==> config.mk <==
export PLATFORM = ihp-sg13g2
export DESIGN_NAME = cpu_useq
export DESIGN_NICKNAME = d
export VERILOG_FILES = /design/src/rtl/cpu_useq.sv
export SDC_FILE = /design/constraint.sdc
export NUM_CORES = 1
export LEC_CHECK = 0
export BUFFER_PORTS_ARGS = -buffer_cell sg13g2_buf_1
export CORE_ASPECT_RATIO = 1.25
export CORE_MARGIN = 24
export CORE_UTILIZATION = 30
export CTS_CLUSTER_SIZE = 5
export DETAILED_ROUTE_END_ITERATION = 6
export PLACE_DENSITY = 0.55
export SYNTH_ARGS = -nofsm -noshare
export SYNTH_HDL_FRONTEND = slang
export SYNTH_SLANG_ARGS = --single-unit
==> constraint.sdc <==
create_clock -name clk -period 1.3 [get_ports clk]
set_input_delay 0.195 -clock clk [delete_from_list [all_inputs] [get_ports clk]]
set_output_delay 0.195 -clock clk [all_outputs]
set_load 0.02 [all_outputs]
==> src/rtl/cpu_useq.sv <==
// cpu_useq: control-state register and hardware return stack for the CPU
// sequencer. The decoder drives one command per cycle, and the sequencer
// registers the next control state, which feeds back to decode and debug.
//
// Ports:
//   clk, rst                  clock, synchronous active-high reset
//   cmd                       000 HOLD, 001 NEXT, 010 CALL, 011 RET, 100 HALT
//   cmd_target, cmd_ret       jump destination and the return state to push
//   stall                     motherboard busy, freezes the sequencer
//   state_out                 current control state
//   stack_level, stack_top    return-stack occupancy and top entry
//   halted, fault, fault_code sticky status (fault code 1 ovf, 2 unf, 3 illegal)
//   step_pulse                one cycle high per accepted non-HOLD command
module cpu_useq #(
    parameter int                     STATE_WIDTH = 8,
    parameter int                     STACK_DEPTH = 4,
    parameter logic [STATE_WIDTH-1:0] RESET_STATE = '0,
    parameter logic [STATE_WIDTH-1:0] FAULT_STATE = 8'hFF,
    parameter int                     LEVEL_WIDTH = $clog2(STACK_DEPTH + 1)
) (
    input  logic                   clk,
    input  logic                   rst,
    input  logic [2:0]             cmd,
    input  logic [STATE_WIDTH-1:0] cmd_target,
    input  logic [STATE_WIDTH-1:0] cmd_ret,
    input  logic                   stall,
    output logic [STATE_WIDTH-1:0] state_out,
    output logic [LEVEL_WIDTH-1:0] stack_level,
    output logic [STATE_WIDTH-1:0] stack_top,
    output logic                   halted,
    output logic                   fault,
    output logic [1:0]             fault_code,
    output logic                   step_pulse
);

    localparam int IDX_W = (STACK_DEPTH > 1) ? $clog2(STACK_DEPTH) : 1;

    localparam logic [2:0] C_HOLD = 3'b000;
    localparam logic [2:0] C_NEXT = 3'b001;
    localparam logic [2:0] C_CALL = 3'b010;
    localparam logic [2:0] C_RET  = 3'b011;
    localparam logic [2:0] C_HALT = 3'b100;

    localparam logic [LEVEL_WIDTH-1:0] FULL = LEVEL_WIDTH'(STACK_DEPTH);

    logic [STATE_WIDTH-1:0] stack_q [2**IDX_W];

    logic [STATE_WIDTH-1:0] state_q, state_d;
    logic [LEVEL_WIDTH-1:0] level_q, level_d;
    logic [STATE_WIDTH-1:0] top_q, top_d;
    logic                   halted_q, halted_d;
    logic                   fault_q, fault_d;
    logic [1:0]             code_q, code_d;
    logic                   step_q, step_d;
    logic                   push;

    always_comb begin
        state_d  = state_q;
        level_d  = level_q;
        top_d    = top_q;
        halted_d = halted_q;
        fault_d  = fault_q;
        code_d   = code_q;
        step_d   = 1'b0;
        push     = 1'b0;
        if (!fault_q && !halted_q && !stall) begin
            unique case (cmd)
                C_HOLD: begin
                end
                C_NEXT: begin
                    state_d = cmd_target;
                    step_d  = 1'b1;
                end
                C_CALL: begin
                    step_d = 1'b1;
                    if (level_q == FULL) begin
                        state_d = FAULT_STATE;
                        fault_d = 1'b1;
                        code_d  = 2'd1;
                    end else begin
                        push    = 1'b1;
                        level_d = level_q + 1'b1;
                        state_d = cmd_target;
                        top_d   = cmd_ret;
                    end
                end
                C_RET: begin
                    step_d = 1'b1;
                    if (level_q == '0) begin
                        state_d = FAULT_STATE;
                        fault_d = 1'b1;
                        code_d  = 2'd2;
                    end else begin
                        // top_q already mirrors stack[level-1]
                        state_d = top_q;
                        level_d = level_q - 1'b1;
                        if (level_q == LEVEL_WIDTH'(1))
                            top_d = '0;
                        else
                            top_d = stack_q[IDX_W'(level_q - LEVEL_WIDTH'(2))];
                    end
                end
                C_HALT: begin
                    halted_d = 1'b1;
                    step_d   = 1'b1;
                end
                default: begin
                    state_d = FAULT_STATE;
                    fault_d = 1'b1;
                    code_d  = 2'd3;
                    step_d  = 1'b1;
                end
            endcase
        end
    end

    always_ff @(posedge clk) begin
        if (rst) begin
            state_q  <= RESET_STATE;
            level_q  <= '0;
            top_q    <= '0;
            halted_q <= 1'b0;
            fault_q  <= 1'b0;
            code_q   <= 2'd0;
            step_q   <= 1'b0;
        end else begin
            state_q  <= state_d;
            level_q  <= level_d;
            top_q    <= top_d;
            halted_q <= halted_d;
            fault_q  <= fault_d;
            code_q   <= code_d;
            step_q   <= step_d;
        end
    end

    // Stack RAM has no reset; entries above the level are never read.
    always_ff @(posedge clk) begin
        if (!rst && push)
            stack_q[IDX_W'(level_q)] <= cmd_ret;
    end

    assign state_out   = state_q;
    assign stack_level = level_q;
    assign stack_top   = top_q;
    assign halted      = halted_q;
    assign fault       = fault_q;
    assign fault_code  = code_q;
    assign step_pulse  = step_q;

endmodule

-- Yosys cells after proc, flatten, opt, wreduce, memory -nomap -nowiden
Memories as Yosys holds them, arrays and structs flattened.
Index checks and enable logic that the tools add are counted.
- add/subtract/negate cells: 3
- eq/ne operators: 10
- muxes and demuxes: 22
- bitwise operators: 3
- reduce and logical (&&, ||, !) cells: 17
- operator list (operator ; number):
    $mux 8 ; 5
    $pmux 8 s4 ; 1
    $pmux 8 s2 ; 1
    $mux 1 ; 8
    $ne 2x2->1 const B ; 4
    $reduce_and 4->1 ; 2
    $eq 3x1->1 const B ; 2
    $eq 3x2->1 const B ; 2
    $eq 3x3->1 const B ; 2
    $logic_not 3->1 ; 2
    $mux 3 ; 2
    $pmux 2 s3 ; 1
    $pmux 3 s2 ; 1
    $logic_not 1->1 ; 4
    $mux 2 ; 2
    $reduce_and 2->1 ; 2
    $reduce_or 2->1 ; 2
    $add 3x1->3 const B ; 1
    $logic_and 1x1->1 ; 3
    $not 1->1 ; 3
    $pmux 1 s3 ; 1
    $reduce_or 3->1 ; 1
    $sub 3x1->3 const B ; 1
    $reduce_bool 2->1 ; 1
    $sub 2x2->2 const B ; 1
- register bits: 24
- RAM bits: 32
- input bits: 22
- logic and storage cells: 63
- memories: 1
- memory list (memory ; words ; width ; rd ports ; clocked after memory_dff ; write ports ; line ; text):
    stack_q ; 4 ; 8 ; 1 ; 0 ; 1 ; 46 ; logic [STATE_WIDTH-1:0] stack_q [2**IDX_W];

-- Depth between registers and ports, before layout
- depth after elaboration: 7
- mapped depth: 7

-- Worst setup path after synthesis
Ideal clock, no wire load.
- path kind: flip-flop to flip-flop
- from: register fault_q (netlist: fault)
- to: memory stack_q[2][0]
- setup time: 122 ps
- arrival time: 1087 ps
- path slack: 91 ps
- stages on the path, launching flop included: 5
- path buffers: 0
- cell sequence: dfrbpq_1 -> or3_1 -> or4_1 -> nor3_2 -> mux2_1
- cells in the longest elaborated chain, start to end: 7
- ends and longest elaborated chain (what ; line ; text):
    start, declared ; 52 ; logic fault_q, fault_d;
    start signal, assigned ; 131 ; fault_q <= fault_d;
    $logic_not 1->1 ; 66 ; if (!fault_q && !halted_q && !stall) begin
    $logic_and 1x1->1 (2 in series) ; 66 ;
    $mux 1 ; 66 ;
    $logic_and 1x1->1 ; 139 ; if (!rst && push)
    $mux 1 ; 139 ;
    $mux 1 (implied by the code) ; 140 ; stack_q[IDX_W'(level_q)] <= cmd_ret;
    end, declared ; 46 ;
Every way passes these cells.

-- Worst setup path after layout
- from: register level_q[1] (netlist: stack_level[1])
- to: register top_q[4] (netlist: stack_top[4])
- cells in the longest elaborated chain, start to end: 5
- elaborated cells between the ends (all ways): 11
- classes of those cells: 1 x add/sub; 4 x eq/ne; 3 x mux; 2 x reduce/logical; 1 x memory
- ends and longest elaborated chain (what ; line ; text):
    start, declared ; 49 ; logic [LEVEL_WIDTH-1:0] level_q, level_d;
    start signal, assigned ; 128 ; level_q <= level_d;
    $sub 2x2->2 ; 100 ; top_d = stack_q[IDX_W'(level_q - LEVEL_WIDTH'(2))];
    $mem_v2 4x8 ; - ;
    $mux 8 ; 97 ; if (level_q == LEVEL_WIDTH'(1))
    $mux 8 ; 89 ; if (level_q == '0) begin
    $pmux 8 s2 ; 67 ; unique case (cmd)
    end signal, assigned ; 129 ; top_q <= top_d;
    end, declared ; 50 ; logic [STATE_WIDTH-1:0] top_q, top_d;
Parallel ways exist; a longest one is shown, timed or not. The select of a mux whose other input is x is not followed.
A chain may end at the register's enable or synchronous reset.

==> results.py <==
metrics = {
    "run_status": {
        "status": "finished, final reports clean",
    },
    "logic_synthesis": {
        "synthCells": 252,
        "yosysSeqAreaShare_pct": 54.10,
        "synthSimpleGateAreaFrac_pct": 13.49,
        "synth_comb_area_leader": "multiplexers",
        "synthMuxAreaShare_pct": 18.53,
        "synth_compound_area_share_pct": 8.945,
        "synth_xor_area_share_pct": 0.5725,
        "syn_area_per_cell_sq_um": 20.12,
        "post-synth-top-area-fraction_pct": 54.10,
        "ys_top_cells_by_area": "dfrbpq_1 54%, mux2_1 13%, mux4_1 6.0%",
        "syn_area_sq_um": 5071,
        "synth_cell_types": 28,
        "ys_seq_elements": 56,
        "synth_top_area_cell": "dfrbpq_1",
        "ys_warn_count": 1,
    },
    "critical_path": {
        "cp-startpoint": "stack_level[1]",
        "critical_path_class": "flip-flop to flip-flop",
        "cp_data_arrival_time_ns": 1.22,
        "r2r_start": "stack_level[1]",
        "crit_end": "stack_top[4]",
        "cp-end-kind": "flip-flop",
        "rr_endpoint": "stack_top[4]",
        "cp_max_fo": 7,
        "cp.required_ns": 1.32,
        "regToRegSetupSlack_ns": 0.10,
        "reg2reg_depth": 5,
        "start_kind": "flip-flop",
    },
    "pwr": {
        "swShare_pct": 16.24,
        "power_switching_uw": 608.9,
        "seqPwrFrac_pct": 67.9,
        "power_density_nw_per_um2": 612.4,
        "p_leak_uw": 0.6522,
        "p_int_uw": 3139,
        "ir_drop_v": 0.008351,
        "p_clk_share_pct": 24.4,
        "comb_power_share_pct": 7.7,
    },
    "clocking": {
        "clkSinkCount": 56,
        "root_buffer": "buf_8",
        "cts_max_path_buffers": 2,
        "cts_tree": "built",
        "postCtsSetupBuffers": 0,
        "clk_pin_slew_worst_paths_ns": 0.03,
        "cts_made_buffers": 9,
        "htreeDepth": 3,
        "clkLatencyLatePin_ns": 0.18,
    },
    "cells_and_area": {
        "final_util_pct": 37.68,
        "mostFrequentLayoutCell": "buf_1",
        "instances_no_fill": 370,
        "layout.nets": 394,
        "drive_gt1_share_pct": 5.405,
        "antennaDiodeCount": 0,
        "area_growth_pct": 20.72,
        "final_cell_mix": "62 x buf_1, 56 x dfrbpq_1, 56 x tiehi",
    },
    "place": {
        "port_buffers": 45,
        "dpl.cell_count": 361,
        "hpwl_um": 7561,
        "gp_congestion": 0.4767,
    },
    "floorplan": {
        "die_h_um": 193.4,
        "dieArea_sq_um": 31770,
        "io_pins": 46,
        "taps": 0,
        "die_x_um": 164.3,
        "rows": 37,
        "start_util_pct": 31.22,
        "core_sq_um": 16250,
    },
    "routing": {
        "wl_per_cell_um": 25.22,
        "via_count": 2044,
        "wl_metal3_um": 4159,
        "postRouteAntennaNets": 0,
        "detail_route.wirelength_um": 9332,
        "routed-wl-metal4_um": 49,
        "wl_metal2_um": 5123,
        "routed_via_density": 5.524,
        "first_pass_iters": 4,
        "drt_first_iter_violations": 121,
        "post-route-drc-count": 0,
    },
    "sta": {
        "max_freq_ghz": 0.8335,
        "setup_viol": 0,
        "slew_violations": 0,
        "drv_fanout": 0,
        "period_needed_ns": 1.200,
        "fin_skew_ns": 0.003429,
        "tightest_slew_ns": 0.2805,
        "hold_viol": 0,
        "rsz0062_at_grt": "false",
        "hold_ws_ns": 0.2784,
        "fin_crit_sh_pct": 92.28,
        "max_slew_margin_pct": 88.81,
    },
    "global_routing": {
        "track_usage_pct": 4.107,
        "grt_max_degree": 9,
        "gr-total-overflow": 0,
        "grt_pass1_vias": 2215,
        "grt_first_pass_wirelength_um": 14440,
        "antenna_found_initial": 0,
    },
    "flow_run": {
        "max_cap_viol_count": 0,
    },
    "min_path": {
        "holdCritPathClass": "input port to flip-flop",
        "hp-start": "cmd_ret[5]",
    },
}
==> cell type report <==
type	count	area (sq um)
tie cells	56	406.4
clock buffers	9	212.3
flip-flops and latches	56	2743
multi-input cells	165	2107
fillers	1048	10120
repair buffers	70	577.0
inverters	14	76.20
==> worst min path at each step <==
stage               slack [ns]  depth (start not counted)       endpoint
floorplan                 0.30                          1  stack_q[0][0]
global placement          0.27                          2   state_out[7]
detailed placement        0.28                          2   state_out[7]
CTS                       0.27                          3         halted
global route              0.27                          2  stack_q[2][1]
finish                    0.28                          2  stack_q[2][5]
==> critical path, stage by stage (launching register included) <==
cell	delay, ns
dfrbpq_1	0.24
buf_1	0.20
buf_2	0.21
mux4_1	0.19
nand2_1	0.06
a221oi_1	0.16
==> registers in the layout, summed over array words and instances (netlist names) <==
name,flops
stack_q,32
fault,1
stack_level,3
fault_code,2
state_out,8
step_pulse,1
stack_top,8
halted,1
==> metrics by stage <==
step / setup WS (ns) / setup TNS, ns / area [sq um] / total power (uW)
after global routing: 0.02051 / 0 / 6122 / 3879
after global placement: 0.03221 / 0 / 5908 / 2855
after floorplan: 0.09126 / 0 / 5470 / 2752
final: 0.1003 / 0 / 6122 / 3749
after CTS: 0.08678 / 0 / 6120 / 3782
after detailed placement: -0.01381 / -0.01381 / 5908 / 2862
==> power by group through the flow <==
stage | logic, uW | registers [uW] | clock network, uW
floorplan | 171 | 2580 | 0
global placement | 288 | 2570 | 0
detailed placement | 291 | 2570 | 0
CTS | 292 | 2550 | 942
global route | 325 | 2560 | 998
finish | 288 | 2550 | 913
==> cell usage after synthesis <==
master,instances
or3_1,2
buf_1,10
nor3_2,1
mux4_1,8
nand2_1,17
a21oi_1,15
nand3b_1,1
nor2_1,7
o21ai_1,19
tiehi,1
nand2b_2,1
nor2_2,1
xnor2_1,1
or2_1,13
nor4_1,1
nor3_1,15
buf_4,2
nand3_1,1
inv_1,14
xor2_1,1
nor2b_1,4
mux2_1,35
a221oi_1,10
dfrbpq_1,56
buf_2,4
and2_1,8
nand2b_1,2
or4_1,2
==> what timing repair did <==
item | 4_1_cts | 5_1_grt
setup endpoints to repair | 0 | 1
gates resized for setup | 0 | 1
hold buffers | 0 | 0
==> logic make-up after synthesis <==
family	after synthesis
compound gates	44
xor+xnor	2
buf+inv	30
flops	56
mux	43
other cells	1
simple gates	76
==> per-layer routing <==
layer / vias up / part of all wire, % / track usage, %
Metal1: 1124 / - / -
Metal2: 906 / 55 / 10.28
Metal3: 14 / 45 / 6.550
Metal4: 0 / 0.53 / 0
Metal5: - / 0 / 0
Note: power is estimated with default switching activity, not from simulation.
